<file path="src/rtl/usb_tx_lp_buffer.sv">
// Store-and-forward byte buffer: accepts packet bytes from the token stage and
// hands only complete, well-formed packets to transmit_control.
module usb_tx_lp_buffer #(
  parameter int DEPTH = 8,
  parameter int AW    = 3
) (
  input  logic          clk,
  input  logic          rst,
  input  logic [7:0]    in_data,
  input  logic          in_sop,
  input  logic          in_eop,
  input  logic          in_enable,
  input  logic          fifo_rst,
  output logic [7:0]    tx_lp_data,
  output logic          tx_lp_sop,
  output logic          tx_lp_eop,
  output logic          tx_lp_valid,
  input  logic          tx_lp_ready,
  output logic          full,
  output logic          empty,
  output logic [AW:0]   pkt_cnt,
  output logic          overflow,
  output logic          frame_err
);

  typedef enum logic [1:0] {
    WR_IDLE,
    WR_PKT,
    WR_DROP
  } wr_state_e;

  localparam logic [AW:0] FULL_CNT = DEPTH[AW:0];

  logic [9:0]  mem_q [DEPTH];

  logic [AW:0] wr_ptr_q, wr_ptr_d;
  logic [AW:0] commit_ptr_q, commit_ptr_d;
  logic [AW:0] rd_ptr_q, rd_ptr_d;
  logic [AW:0] pkt_cnt_q, pkt_cnt_d;
  logic        overflow_q, overflow_d;
  logic        frame_err_q, frame_err_d;
  wr_state_e   state_q, state_d;

  logic [AW:0] fill;
  logic [AW:0] wr_addr;
  logic [9:0]  head;
  logic        full_w;
  logic        empty_w;
  logic        pop;
  logic        accept;
  logic        wr_en;
  logic        commit;

  assign fill    = wr_ptr_q - rd_ptr_q;
  assign full_w  = (fill == FULL_CNT);
  assign empty_w = (rd_ptr_q == commit_ptr_q);
  assign pop     = ~empty_w & tx_lp_ready;
  assign head    = mem_q[rd_ptr_q[AW-1:0]];

  assign tx_lp_sop   = head[9];
  assign tx_lp_eop   = head[8];
  assign tx_lp_data  = head[7:0];
  assign tx_lp_valid = ~empty_w;
  assign full        = full_w;
  assign empty       = empty_w;
  assign pkt_cnt     = pkt_cnt_q;
  assign overflow    = overflow_q;
  assign frame_err   = frame_err_q;

  // A sop inside an open packet rewinds the write address to commit_ptr so
  // the new packet overwrites the abandoned partial one in the same cycle.
  always_comb begin
    wr_ptr_d     = wr_ptr_q;
    commit_ptr_d = commit_ptr_q;
    rd_ptr_d     = rd_ptr_q;
    pkt_cnt_d    = pkt_cnt_q;
    overflow_d   = overflow_q;
    frame_err_d  = frame_err_q;
    state_d      = state_q;
    wr_addr      = wr_ptr_q;
    accept       = 1'b0;
    wr_en        = 1'b0;
    commit       = 1'b0;

    if (pop) begin
      rd_ptr_d = rd_ptr_q + 1'b1;
    end

    if (in_enable) begin
      case (state_q)
        WR_IDLE: begin
          if (in_sop) begin
            accept = 1'b1;
          end else begin
            frame_err_d = 1'b1;
          end
        end
        WR_PKT: begin
          accept = 1'b1;
          if (in_sop) begin
            frame_err_d = 1'b1;
            wr_addr     = commit_ptr_q;
          end
        end
        WR_DROP: begin
          accept = in_sop;
        end
        default: begin
          accept = 1'b0;
        end
      endcase

      if (accept) begin
        if (full_w) begin
          overflow_d = 1'b1;
          wr_ptr_d   = commit_ptr_q;
          state_d    = WR_DROP;
        end else begin
          wr_en    = 1'b1;
          wr_ptr_d = wr_addr + 1'b1;
          if (in_eop) begin
            commit       = 1'b1;
            commit_ptr_d = wr_addr + 1'b1;
            state_d      = WR_IDLE;
          end else begin
            state_d = WR_PKT;
          end
        end
      end
    end

    if (commit && !(pop && head[8])) begin
      pkt_cnt_d = pkt_cnt_q + 1'b1;
    end else if (!commit && pop && head[8]) begin
      pkt_cnt_d = pkt_cnt_q - 1'b1;
    end

    if (fifo_rst) begin
      wr_ptr_d     = '0;
      commit_ptr_d = '0;
      rd_ptr_d     = '0;
      pkt_cnt_d    = '0;
      overflow_d   = 1'b0;
      frame_err_d  = 1'b0;
      state_d      = WR_IDLE;
      wr_en        = 1'b0;
    end
  end

  always_ff @(posedge clk or negedge rst) begin
    if (!rst) begin
      wr_ptr_q     <= '0;
      commit_ptr_q <= '0;
      rd_ptr_q     <= '0;
      pkt_cnt_q    <= '0;
      overflow_q   <= 1'b0;
      frame_err_q  <= 1'b0;
      state_q      <= WR_IDLE;
    end else begin
      wr_ptr_q     <= wr_ptr_d;
      commit_ptr_q <= commit_ptr_d;
      rd_ptr_q     <= rd_ptr_d;
      pkt_cnt_q    <= pkt_cnt_d;
      overflow_q   <= overflow_d;
      frame_err_q  <= frame_err_d;
      state_q      <= state_d;
    end
  end

  // Storage is intentionally left out of reset; only pointers define validity.
  always_ff @(posedge clk) begin
    if (wr_en) begin
      mem_q[wr_addr[AW-1:0]] <= {in_sop, in_eop, in_data};
    end
  end

endmodule

</file>
<file path="config.mk">
export PLATFORM = ihp-sg13g2
export DESIGN_NAME = usb_tx_lp_buffer
export DESIGN_NICKNAME = d
export VERILOG_FILES = /design/src/rtl/usb_tx_lp_buffer.sv
export SDC_FILE = /design/constraint.sdc
export NUM_CORES = 1
export LEC_CHECK = 0
export ABC_AREA = 1
export BUFFER_PORTS_ARGS = -buffer_cell sg13g2_buf_2
export CORE_ASPECT_RATIO = 1.2
export CORE_MARGIN = 20
export CORE_UTILIZATION = 35
export CTS_CLUSTER_DIAMETER = 120
export CTS_CLUSTER_SIZE = 6
export DETAILED_ROUTE_END_ITERATION = 8
export PLACE_DENSITY_LB_ADDON = 0.2
export SETUP_SLACK_MARGIN = 0.1
export SYNTH_ARGS = -nofsm -noshare
export SYNTH_HDL_FRONTEND = slang
export SYNTH_SLANG_ARGS = --single-unit
</file>
<file path="constraint.sdc">
create_clock -name clk -period 3.7 [get_ports clk]
set_input_delay 0.74 -clock clk [delete_from_list [all_inputs] [get_ports clk]]
set_output_delay 0.74 -clock clk [all_outputs]
set_load 0.01 [all_outputs]
</file>
== Yosys cells after proc, flatten, opt, wreduce, memory -nomap -nowiden ==
Memory sizes are Yosys's and may differ from the RTL's.
Cells that the tools add are included.
Widths: inputs -> output; s select.

* $add $sub $neg: 5
* Equality and inequality tests: 7
* Mux-type cells: 45
* Bitwise gates (word level): 2
* Reductions and logical operators: 18

{| class="wikitable"
|+ Operators with widths
! kind !! number
|-
| $mux 4 || 17
|-
| $mux 1 || 21
|-
| $add 4x1->4 const B || 3
|-
| $reduce_bool 2->1 || 5
|-
| $mux 2 || 4
|-
| $reduce_and 4->1 || 2
|-
| $ne 3x3->1 const B || 2
|-
| $reduce_bool 3->1 || 2
|-
| $eq 4x4->1 || 1
|-
| $eq 4x4->1 const B || 1
|-
| $logic_and 1x1->1 || 4
|-
| $sub 4x1->4 const B || 1
|-
| $sub 4x4->4 || 1
|-
| $mux 3 || 1
|-
| $pmux 1 s3 || 1
|-
| $reduce_and 3->1 || 1
|-
| $eq 2x1->1 const B || 1
|-
| $eq 2x2->1 const B || 1
|-
| $logic_not 1->1 || 2
|-
| $logic_not 2->1 || 1
|-
| $ne 2x2->1 const B || 1
|-
| $pmux 1 s2 || 1
|-
| $reduce_and 2->1 || 1
|-
| $and 1x1->1 || 1
|-
| $not 1->1 || 1
|}

* Register bits: 20
* Bits in writable memories: 80
* Output and inout port bits: 19
* Logic and storage cells: 85
* Memories: 1

{| class="wikitable"
|+ Memories
! name !! depth !! bits a word !! rd ports !! clocked after memory_dff !! write ports !! RTL line !! source
|-
| mem_q || 8 || 10 || 1 || 0 || 1 || 34 || <nowiki>logic [9:0] mem_q [DEPTH];</nowiki>
|}

== Longest topological paths before layout ==
Gate-level depths: netlist of the first run.

* Word-level depth: 11
* Depth in mapped cells: 15
* Mapped depth without buffers: 14

== Least setup slack after synthesis of the first run ==
Ideal clock, no wire load.

* Kind: input port to flip-flop
* Start point: in in_enable
* End point: reg pkt_cnt_q[3] (netlist: pkt_cnt[3])
* Setup time: 0.119 ns
* Data arrival time: 1.577 ns
* Setup slack: 2.003 ns
* Cell stages on the path: 12
* Path buffers: 1
* Cell sequence: buf_4 inv_1 a21oi_2 nand2_1 nor2_2 nand3_1 a21oi_2 nand2_2 nand2_1 nand2_1 nand3_1 nand2_1

* Word-level cells in the longest chain between the ends: 5
* Elaborated cells between the ends (all ways): 8

{| class="wikitable"
|+ Ends and longest elaborated chain
! element !! RTL line !! source
|-
| start, declared || 12 || <nowiki>input logic in_enable,</nowiki>
|-
| $mux 1 * || 89 || <nowiki>if (in_enable) begin</nowiki>
|-
| $logic_not 1->1 || 134 || <nowiki>end else if (!commit && pop && head[8]) begin</nowiki>
|-
| $logic_and 1x1->1 (2 in a row) || 134 ||
|-
| $reduce_bool 3->1 (no line) || - ||
|-
| end signal, assigned || 163 || <nowiki>pkt_cnt_q <= pkt_cnt_d;</nowiki>
|-
| end, declared || 39 || <nowiki>logic [AW:0] pkt_cnt_q, pkt_cnt_d;</nowiki>
|}

Every way passes the cells marked *; elsewhere a longest branch is shown, timed or not.
A chain may end at the register's enable or synchronous reset.

== Worst setup path in the final report of the first run ==
* Start point: reg rd_ptr_q[2]
* End point: out tx_lp_data[7]

* Word-level cells in the longest chain between the ends: 1

{| class="wikitable"
|+ Ends and longest elaborated chain
! element !! RTL line !! source
|-
| start, declared || 38 || <nowiki>logic [AW:0] rd_ptr_q, rd_ptr_d;</nowiki>
|-
| start signal, assigned || 162 || <nowiki>rd_ptr_q <= rd_ptr_d;</nowiki>
|-
| $mem_v2 8x10 || - ||
|-
| end, declared || 14 || <nowiki>output logic [7:0] tx_lp_data,</nowiki>
|}

No other way between the ends.

==> metrics.yaml, run 1 <==
detailed_routing:
  drt-initial-drc-count: 192
  drt-pass1-iter-count: 4
  drc: 0
  ant_nets: 0
  routed_via_density: 5.67
  wirelength_um: 18200
  wire_per_inst_um: 24.1
  num_vias: 4282
min_path:
  hp-start: "mem_q[5][3]$_DFFE_PP_"
  hp-class: "reg2reg"
worst_setup_path:
  cp-startpoint: "rd_ptr_q[2]$_DFFE_PN0P_"
  required_ps: 2960
  crit_type: "reg2out"
  cp-start-kind: "flip-flop"
  cp_max_fo: 8
  arrival_ps: 1670
  slowest_delay_ps: 230
  end_kind: "output pin"
  path_cells: "inv_2 > buf_1 > buf_1 > buf_1 > a21oi_1 > o21ai_1 > a21oi_1 > nand3b_1 > buf_2"
  crit_buf_inv: 5
  r2r_start: "rd_ptr_q[2]$_DFFE_PN0P_"
  slowest_stage: "dfrbpq_1"
  cp_common_cell: "buf_1"
  path_delay_family: "buffers and inverters"
yosys:
  ys_ff_latch: 100
  ys.flop_type: "dfrbpq_1"
  synth_area_um2: 9430
  ys_warn_count: 1
  synth_cell_type_count: 28
  ys_seq_area_frac: 0.519
  synth_area_leaders: "dfrbpq_1 52%, o21ai_1 11%, nand2_1 9.2%"
  syn_area_per_cell_um2: 15.5
  synthCells: 607
  yosys.area.top_type: "dfrbpq_1"
  yosysTopAreaCellShare: 0.519
timing:
  period_needed_ps: 2410
  worst_slack_ps: 1290
  setup-violations-final: 0
  whs_ps: 288
  drv_fanout: 1
  fin_setup_tns_ps: 0
  finalClockSkew_ps: 2.74
  max_freq_ghz: 0.414
  rsz0062_at_grt: "false"
  timing.final.crit_share: 0.652
  relSlewSlack: 0.871
  tightest_slew_ps: 324
  final-hold-violation-count: 0
  maxSlewViolCount: 0
global_route:
  grt_antenna_before_repair: 0
  grt_max_degree: 17
  grt_first_pass_wirelength_um: 28100
  overflow: 0
  grt_pass1_vias: 4179
  grt_use_total: 0.0603
final_layout:
  syn_to_final_growth_pct: 15.5
  drive_gt1_frac: 0.109
  antenna_cells: 0
  mostFrequentLayoutCell: "nand2_1"
  layout.nets: 760
  fill_cells: 1658
  final_cell_mix: "119 x nand2_1, 113 x o21ai_1, 100 x dfrbpq_1"
  finalNonFillerCells: 755
  fin_area_um2: 10900
  final_core_util: 0.420
clock_network:
  clockBufferDepth: 2
  cts_sinks: 100
  clkLatencyLatePin_ps: 300
  cts_hold_buf: 0
  cts_buffers: 17
  cts_setup_buffers: 0
  ctsResizeCount: 0
  htree_num_levels: 4
  clk_pin_slew_worst_paths_ps: 30
  cts_root_buffer: "buf_8"
  tritoncts: "done"
power:
  p_per_area_nw_per_um2: 308
  power_mw: 3.35
  p_leak_nw: 982
  vdd_drop_max_mv: 2.61
run_status:
  violations: "max-fanout violations"
  outcome: "complete, but fails checks"
placed_design:
  gp_congestion: 0.498
  dpl.cell_count: 726
  place_area_um2: 10100
  post-place-ws_ps: 1410
  dp_hpwl_um: 13800
  io_buffers: 33
floorplan:
  start_util: 0.363
  core-area_um2: 26000
  taps: 0
  row_count: 46
  die_x_um: 190
  ioPinCount: 34
  die_h_um: 220
  dieArea_um2: 41700
flow_run:
  cap_violations: 0
[final timing paths]
kind                                               end  slack, ps  depth (start not counted)
setup / recovery                         tx_lp_data[7]       1290                          9
hold / removal                   mem_q[5][3]$_DFFE_PP_        290                          2
setup reg to reg                 mem_q[5][2]$_DFFE_PP_       1820                         12
hold reg to reg                  mem_q[5][3]$_DFFE_PP_        290                          2
max in group asynchronous  commit_ptr_q[1]$_DFFE_PN0P_       2340                          4
min in group asynchronous       pkt_cnt[3]$_DFFE_PN0P_        650                          1
[synthesized netlist by cell type (4+ instances only)]
cell type  number
nand3b_1        5
dfrbpq_1      100
inv_1          44
nand2_1       119
nand2b_1       31
a21o_1          4
inv_2           6
a21oi_1        35
nor2b_1        18
buf_8           4
o21ai_1       113
nand2_2        12
buf_4          18
buf_1           9
nor2_2          9
nor2_1         29
nor3_1          5
nand3_1        25
xnor2_1         8
[final cells by class]
cell class                      count  area [um^2]  share of cell area
Tie cell                           80          581              0.0533
Clock buffer                       17          749              0.0688
Sequential cell                   100         4900               0.450
Clock inverter                     12         65.3             0.00599
Inverter                           51          301              0.0276
Multi-Input combinational cell    422         3710               0.341
Timing Repair Buffer               73          590              0.0541
[flip-flops by register name (all words and copies together) (netlist names)]
register	count
overflow	1
state_q	2
wr_ptr_q	4
pkt_cnt	4
frame_err	1
commit_ptr_q	4
mem_q	80
rd_ptr_q	4
[per-layer routing]
metal	GRT usage	wire length, um
Metal2	0.157	9970
Metal3	0.0918	7800
Metal4	0	435
Metal5	0	0
[cells by family after synthesis]
| kind of cell | count (synthesis) | synth area share |
|---|---|---|
| AO/OA/AOI/OAI | 156 | 0.153 |
| XOR/XNOR | 10 | 0.0154 |
| buffers and inverters | 84 | 0.0862 |
| flip-flops | 100 | 0.519 |
| other | 1 | 0.000770 |
| AND/OR/NAND/NOR | 256 | 0.225 |
[tightest hold or removal path: cells and delay by family, from the launching register on]
kind / cells / cell delay, ps
compound gates: 1 / 40
simple gates: 1 / 40
flops: 1 / 180
[power by group]
part	total, mW	internal, mW	switching [mW]
sequential	1.88	1.79	0.0865
clock	0.988	0.657	0.330
combinational	0.486	0.217	0.268
total	3.35	2.67	0.685
Power figures use the tool's default switching activity.
==> run 2: changes to the inputs <==
==> constraint.sdc (replaced) <==
create_clock -name clk -period 2.1 [get_ports clk]
set_input_delay 0.42 -clock clk [delete_from_list [all_inputs] [get_ports clk]]
set_output_delay 0.42 -clock clk [all_outputs]
set_load 0.01 [all_outputs]
==> run 2 against run 1 <==
  * The flow still finishes with violations (max-fanout violations)
  * Total power rose by 76%
  * Global-route usage fell by 0.26 points
  * Final area rose by 0.37%
  * Worst hold slack got worse by 2.2 ps
  * Final cell count rose by 0.40%
  * Die area did not move
  * Wire length fell by 4.7%
  * Non-clock buffer count rose by 3
  * Sequential power rose by 76%
  * Count of clock-buffer cells in the layout did not move
  * Critical path depth fell by 2
  * Critical path type unchanged
  * Critical endpoint is now tx_lp_data[6]
  * Largest power group unchanged
  * Highest routed layer unchanged
==> metrics.yaml, run 2 (same netlist as run 1, synthesis figures left out) <==
worst_setup_path:
  worstReg2RegEnd: "pkt_cnt[2]$_DFFE_PN0P_"
  required_ps: 1680  # -1280 ps
  cp-startpoint: "rd_ptr_q[0]$_DFFE_PN0P_"
  r2r_start: "rd_ptr_q[0]$_DFFE_PN0P_"
  r2r_slack_ps: 410  # -1410 ps
  crit_type: "reg2out"
  arrival_ps: 1430  # -240 ps
  cp-start-kind: "flip-flop"
  reg2reg_depth: 13  # +1
  cp_max_fo: 8  # unchanged
  end_kind: "output pin"
  crit_path_end: "tx_lp_data[6]"
clock_network:
  ctsResizeCount: 2  # +2
  htree_num_levels: 4  # unchanged
  cts_setup_buffers: 0  # unchanged
  clk_pin_slew_worst_paths_ps: 30  # about the same
  cts_root_buffer: "buf_8"
  clkLatencyLatePin_ps: 300  # about the same
  tritoncts: "done"
  clockBufferDepth: 2  # unchanged
  cts_buffers: 17  # unchanged
  cts_hold_buf: 0  # unchanged
  cts_sinks: 100  # unchanged
final_layout:
  fill_cells: 1622  # -2.2%
  final_cell_mix: "119 x nand2_1, 113 x o21ai_1, 99 x dfrbpq_1"
  largest_reg_flops: 80  # unchanged
  layout.nets: 763  # +0.39%
  syn_to_final_growth_pct: 16.0
  fin_area_um2: 10900  # +0.37%
  regArea_um2: 4900  # about the same
  drive_gt1_frac: 0.119  # +0.0101
  antenna_cells: 0  # unchanged
  multi_input_area_um2: 3710  # unchanged
  mostFrequentLayoutCell: "nand2_1"
timing:
  relSlewSlack: 0.889  # +0.0184
  timing.final.crit_share: 0.882
  tightest_slew_ps: 277  # -46.1 ps
  finalClockSkew_ps: 5.73  # +3.00 ps
  period_needed_ps: 1850
  rsz0062_at_grt: "true"
  final-hold-violation-count: 0  # unchanged
  drv_fanout: 1  # unchanged
  maxSlewViolCount: 0  # unchanged
  setup-violations-final: 0  # unchanged
  max_freq_ghz: 0.540
  fin_setup_tns_ps: 0  # unchanged
placed_design:
  dp_hpwl_um: 13200  # -4.9%
  gp_congestion: 0.498  # -0.10%
  place_area_um2: 10100  # +0.27%
  io_buffers: 33  # unchanged
floorplan:
  die_h_um: 220  # unchanged
  core-area_um2: 26000  # unchanged
  dieArea_um2: 41700  # unchanged
  row_count: 46  # unchanged
  start_util: 0.363  # unchanged
  ioPinCount: 34  # unchanged
  taps: 0  # unchanged
  die_x_um: 190  # unchanged
global_route:
  grt_use_total: 0.0577  # -0.00257
  overflow: 0  # unchanged
  grt_max_degree: 17  # unchanged
  grt_first_pass_wirelength_um: 27400  # -2.5%
  grt_antenna_before_repair: 0  # unchanged
  grt_pass1_vias: 4268  # +2.1%
power:
  power_switching_mw: 1.19  # +74%
  p_per_area_nw_per_um2: 539  # +75%
  p_sw_frac: 0.202  # -0.00230
  vdd_drop_max_mv: 12.8  # +390%
  p_leak_nw: 989  # +0.74%
  power_mw: 5.89  # +76%
  p_int_mw: 4.70  # +76%
  power_frac_clock: 0.294  # about the same
  seq_power_share: 0.561  # about the same
  p_comb_frac: 0.145  # about the same
detailed_routing:
  drt-initial-drc-count: 130  # -32%
  drc: 0  # unchanged
  wirelength_um: 17300  # -4.7%
  num_vias: 4149  # -3.1%
  drt-pass1-iter-count: 4  # unchanged
  wire_per_inst_um: 22.9  # -5.1%
  ant_nets: 0  # unchanged
  routed_via_density: 5.47  # -3.5%
flow_run:
  cap_violations: 0  # unchanged
min_path:
  hp-class: "reg2reg"
run_status:
  violations: "max-fanout violations"
  outcome: "complete, but fails checks"
-- run 2: cell count changes in the layout (fill, tap and decap cells not counted) --
cell	change
buf_1	-4
buf_2	+7
dfrbpq_1	-1
dfrbpq_2	+1
inv_2	-1
inv_4	+1
-- run 2: stage by stage --
stage	setup slack (ps)	instances	hold slack (ps)	util
floorplan	723	686	265	-
global placement	239	729	277	0.389
detailed placement	200	729	281	0.389
CTS	136	758	278	0.421
global route	96.0	758	291	0.421
finish	248	758	286	0.421
-- run 2: cell type report --
class,instances,area share
tie,80,0.0531
clock buffer,17,0.0685
sequential,100,0.448
multi-input combinational,422,0.339
inverter,51,0.0279
clock inverter,12,0.00597
timing repair buffer,76,0.0571
-- run 2: worst min path at each step --
stage	from	end	slack, ps	cells past startpoint
finish	mem_q[1][5]$_DFFE_PP_	mem_q[1][5]$_DFFE_PP_	290	2
global route	in_eop	state_q[0]$_DFFE_PN0P_	290	2
CTS	in_eop	state_q[0]$_DFFE_PN0P_	280	2
detailed placement	mem_q[6][5]$_DFFE_PP_	mem_q[6][5]$_DFFE_PP_	280	2
global placement	mem_q[0][0]$_DFFE_PP_	mem_q[0][0]$_DFFE_PP_	280	2
floorplan	mem_q[3][0]$_DFFE_PP_	mem_q[3][0]$_DFFE_PP_	270	2
-- run 2: worst max-delay path, cell delays in order (launching register included) --
cell	delay (ps)
dfrbpq_1	270
buf_2	170
nor2_2	90
buf_1	230
nand3_1	130
nor2b_1	90
o21ai_1	50
buf_2	110
-- run 2: power by group through the flow --
stage,Sequential (mW),Combinational [mW],Clock (mW)
after floorplan,3.29,0.618,0
after global placement,3.33,0.837,0
after detailed placement,3.33,0.857,0
after CTS,3.31,0.863,1.78
after global routing,3.34,0.980,1.84
final,3.31,0.852,1.73
-- run 2: per-layer routing --
layer | wire, um | vias to the layer above | share of wire | track usage
Metal5 | 0 | - | 0 | 0
Metal4 | 136 | 0 | 0.0078 | 0
Metal3 | 7660 | 37 | 0.44 | 0.0930
Metal2 | 9550 | 1851 | 0.55 | 0.143
Metal1 | - | 2261 | - | -
==> run 3: changes to the inputs <==
--- a/config.mk
+++ b/config.mk
@@ -14,6 +14,7 @@
 export CTS_CLUSTER_SIZE = 6
 export DETAILED_ROUTE_END_ITERATION = 8
 export PLACE_DENSITY_LB_ADDON = 0.2
+export RECOVER_POWER = 50
 export SETUP_SLACK_MARGIN = 0.1
 export SYNTH_ARGS = -nofsm -noshare
 export SYNTH_HDL_FRONTEND = slang
==> run 3 against run 2 <==
  * The run still ends with max-fanout violations unresolved
  * Wire length did not move
  * Sequential share of layout area rose by 0.27 points
  * Clock skew barely moved
  * Clock power barely moved
  * Non-clock buffer count did not move
  * Total power fell by 0.27%
  * Die area did not move
  * Via count rose by 0.51%
  * Worst hold slack barely moved
  * Critical endpoint unchanged
  * Largest power group unchanged
==> metrics.yaml, run 3 (same netlist as run 1, synthesis figures left out) <==
run_status:
  outcome: "complete, but fails checks"
  violations: "max-fanout violations"
worst_setup_path:
  cp-startpoint: "rd_ptr_q[0]$_DFFE_PN0P_"
  cp_max_fo: 8  # unchanged
  end_kind: "output pin"
  required_ps: 1680  # about the same
  crit_path_end: "tx_lp_data[6]"
  path_cells: "buf_2 > nor2_2 > buf_1 > nand3_1 > nor2b_1 > o21ai_1 > buf_2"
  crit_buf_inv: 3  # unchanged
  r2r_slack_ps: 390  # -20 ps
  critical_path_depth: 7  # unchanged
  slowest_delay_ps: 260  # about the same
  path_delay_family: "buffers and inverters"
  arrival_ps: 1430  # about the same
  cp-start-kind: "flip-flop"
  reg2reg_depth: 12  # -1
  crit_type: "reg2out"
  slowest_stage: "dfrbpq_1"
  cp_common_cell: "buf_2"
  worstReg2RegEnd: "mem_q[7][2]$_DFFE_PP_"
  r2r_start: "rd_ptr_q[1]$_DFFE_PN0P_"
clock_network:
  cts_root_buffer: "buf_8"
  clkLatencyLatePin_ps: 300  # about the same
  tritoncts: "done"
  ctsResizeCount: 2  # unchanged
  clockBufferDepth: 2  # unchanged
  cts_hold_buf: 0  # unchanged
  cts_setup_buffers: 0  # unchanged
  clk_pin_slew_worst_paths_ps: 30  # about the same
  htree_num_levels: 4  # unchanged
  cts_buffers: 17  # unchanged
  cts_sinks: 100  # unchanged
timing:
  fin_setup_tns_ps: 0  # unchanged
  relSlewSlack: 0.879  # -0.0104
  timing.final.crit_share: 0.881  # -0.00133
  maxSlewViolCount: 0  # unchanged
  drv_fanout: 1  # unchanged
  final-hold-violation-count: 0  # unchanged
  setup-violations-final: 0  # unchanged
  tightest_slew_ps: 303  # +26.0 ps
  max_freq_ghz: 0.541  # +0.15%
  worst_slack_ps: 250  # +2.80 ps
  rsz0062_at_grt: "true"
  period_needed_ps: 1850  # -2.80 ps
  finalClockSkew_ps: 6.21  # +0.482 ps
detailed_routing:
  routed.top_layer: "Metal4"
  wire_per_inst_um: 22.9  # unchanged
  metal2_length_um: 9520  # -0.32%
  drt-pass1-iter-count: 4  # unchanged
  ant_nets: 0  # unchanged
  routed_via_density: 5.50  # +0.51%
  drc: 0  # unchanged
  drt-initial-drc-count: 146  # +12%
  dr_wl_metal3_um: 7640  # -0.20%
  num_vias: 4170  # +0.51%
  dr_wl_metal4_um: 181  # +33%
  wirelength_um: 17300  # unchanged
final_layout:
  fill_cells: 1637  # +0.92%
  finalNonFillerCells: 758  # unchanged
  final_cell_mix: "125 x nand2_1, 113 x o21ai_1, 99 x dfrbpq_1"
  mostFrequentLayoutCell: "nand2_1"
  syn_to_final_growth_pct: 15.3
  largest_reg_flops: 80  # unchanged
  layout.nets: 763  # unchanged
  drive_gt1_frac: 0.0897  # -0.0290
  antenna_cells: 0  # unchanged
  fin_area_um2: 10900  # -0.60%
floorplan:
  taps: 0  # unchanged
  die_x_um: 190  # unchanged
  core-area_um2: 26000  # unchanged
  dieArea_um2: 41700  # unchanged
  die_h_um: 220  # unchanged
  start_util: 0.363  # unchanged
  row_count: 46  # unchanged
  ioPinCount: 34  # unchanged
placed_design:
  dp_hpwl_um: 13200  # unchanged
  io_buffers: 33  # unchanged
  post-place-ws_ps: 200  # unchanged
  gp_congestion: 0.498  # unchanged
  dpl.cell_count: 729  # unchanged
  place_area_um2: 10100  # unchanged
global_route:
  grt_use_total: 0.0577  # unchanged
  grt_pass1_vias: 4268  # unchanged
  grt_antenna_before_repair: 0  # unchanged
  grt_first_pass_wirelength_um: 27400  # unchanged
  grt_max_degree: 17  # unchanged
  overflow: 0  # unchanged
power:
  seq_power_share: 0.563  # +0.002
  p_sw_frac: 0.202  # about the same
  p_int_mw: 4.69  # -0.24%
  vdd_drop_max_mv: 12.8  # -0.40%
  power_switching_mw: 1.19  # -0.36%
  p_comb_frac: 0.142  # -0.003
  p_leak_nw: 990  # about the same
  power_frac_clock: 0.295  # about the same
  p_per_area_nw_per_um2: 541  # +0.33%
min_path:
  hp-class: "reg2reg"
  hp-start: "mem_q[1][5]$_DFFE_PP_"
flow_run:
  cap_violations: 0  # unchanged
-- run 3: cell count changes in the layout (fill, tap and decap cells not counted) --
cell,previous run,this run
buf_1,36,46
buf_2,40,30
nand2_1,119,125
nand2_2,12,6
nor2_1,29,33
nor2_2,9,5
nor2b_1,18,19
nor2b_2,1,0
nor3_1,5,6
nor3_2,1,0
-- run 3: how the worst min path moves through the flow --
stage	end	slack [ps]	cells past startpoint
global route	state_q[0]$_DFFE_PN0P_	290	2
CTS	state_q[0]$_DFFE_PN0P_	280	2
floorplan	mem_q[3][0]$_DFFE_PP_	270	2
finish	mem_q[1][5]$_DFFE_PP_	290	2
global placement	mem_q[0][0]$_DFFE_PP_	280	2
detailed placement	mem_q[6][5]$_DFFE_PP_	280	2
-- run 3: stage by stage --
| step | hold slack, ps | util | power [mW] |
|---|---|---|---|
| after floorplan | 265 | - | 3.91 |
| after global placement | 277 | 0.389 | 4.16 |
| after detailed placement | 281 | 0.389 | 4.19 |
| after CTS | 278 | 0.421 | 5.95 |
| after global routing | 291 | 0.419 | 6.15 |
| final | 286 | 0.419 | 5.88 |
-- run 3: final cells by class --
cell class                      instances  area (um^2)  area share
Sequential cell                       100         4900       0.451
Clock buffer                           17          749      0.0689
Tie cell                               80          581      0.0534
Inverter                               51          305      0.0280
Clock inverter                         12         65.3     0.00601
Multi-Input combinational cell        422         3670       0.337
Timing Repair Buffer                   76          606      0.0557
-- run 3: power by group through the flow --
stage / Sequential (mW) / Combinational (mW) / Clock [mW]
5_1_grt: 3.34 / 0.963 / 1.84
4_1_cts: 3.31 / 0.863 / 1.78
3_3_place_gp: 3.33 / 0.837 / 0
2_1_floorplan: 3.29 / 0.618 / 0
6_report: 3.31 / 0.837 / 1.73
3_5_place_dp: 3.33 / 0.857 / 0
-- run 3: layer usage --
layer / up-vias / global-route usage
Metal3: 38 / 0.0930
Metal1: 2259 / -
Metal2: 1873 / 0.143
Metal5: - / 0
Metal4: 0 / 0
-- run 3: worst register-to-register path: cells and delay by family, from the launching register on --
family | cells | stage delay (ps)
AO/OA/AOI/OAI | 1 | 50
XOR/XNOR | 1 | 150
buffers and inverters | 3 | 300
flip-flops | 1 | 330
AND/OR/NAND/NOR | 7 | 760
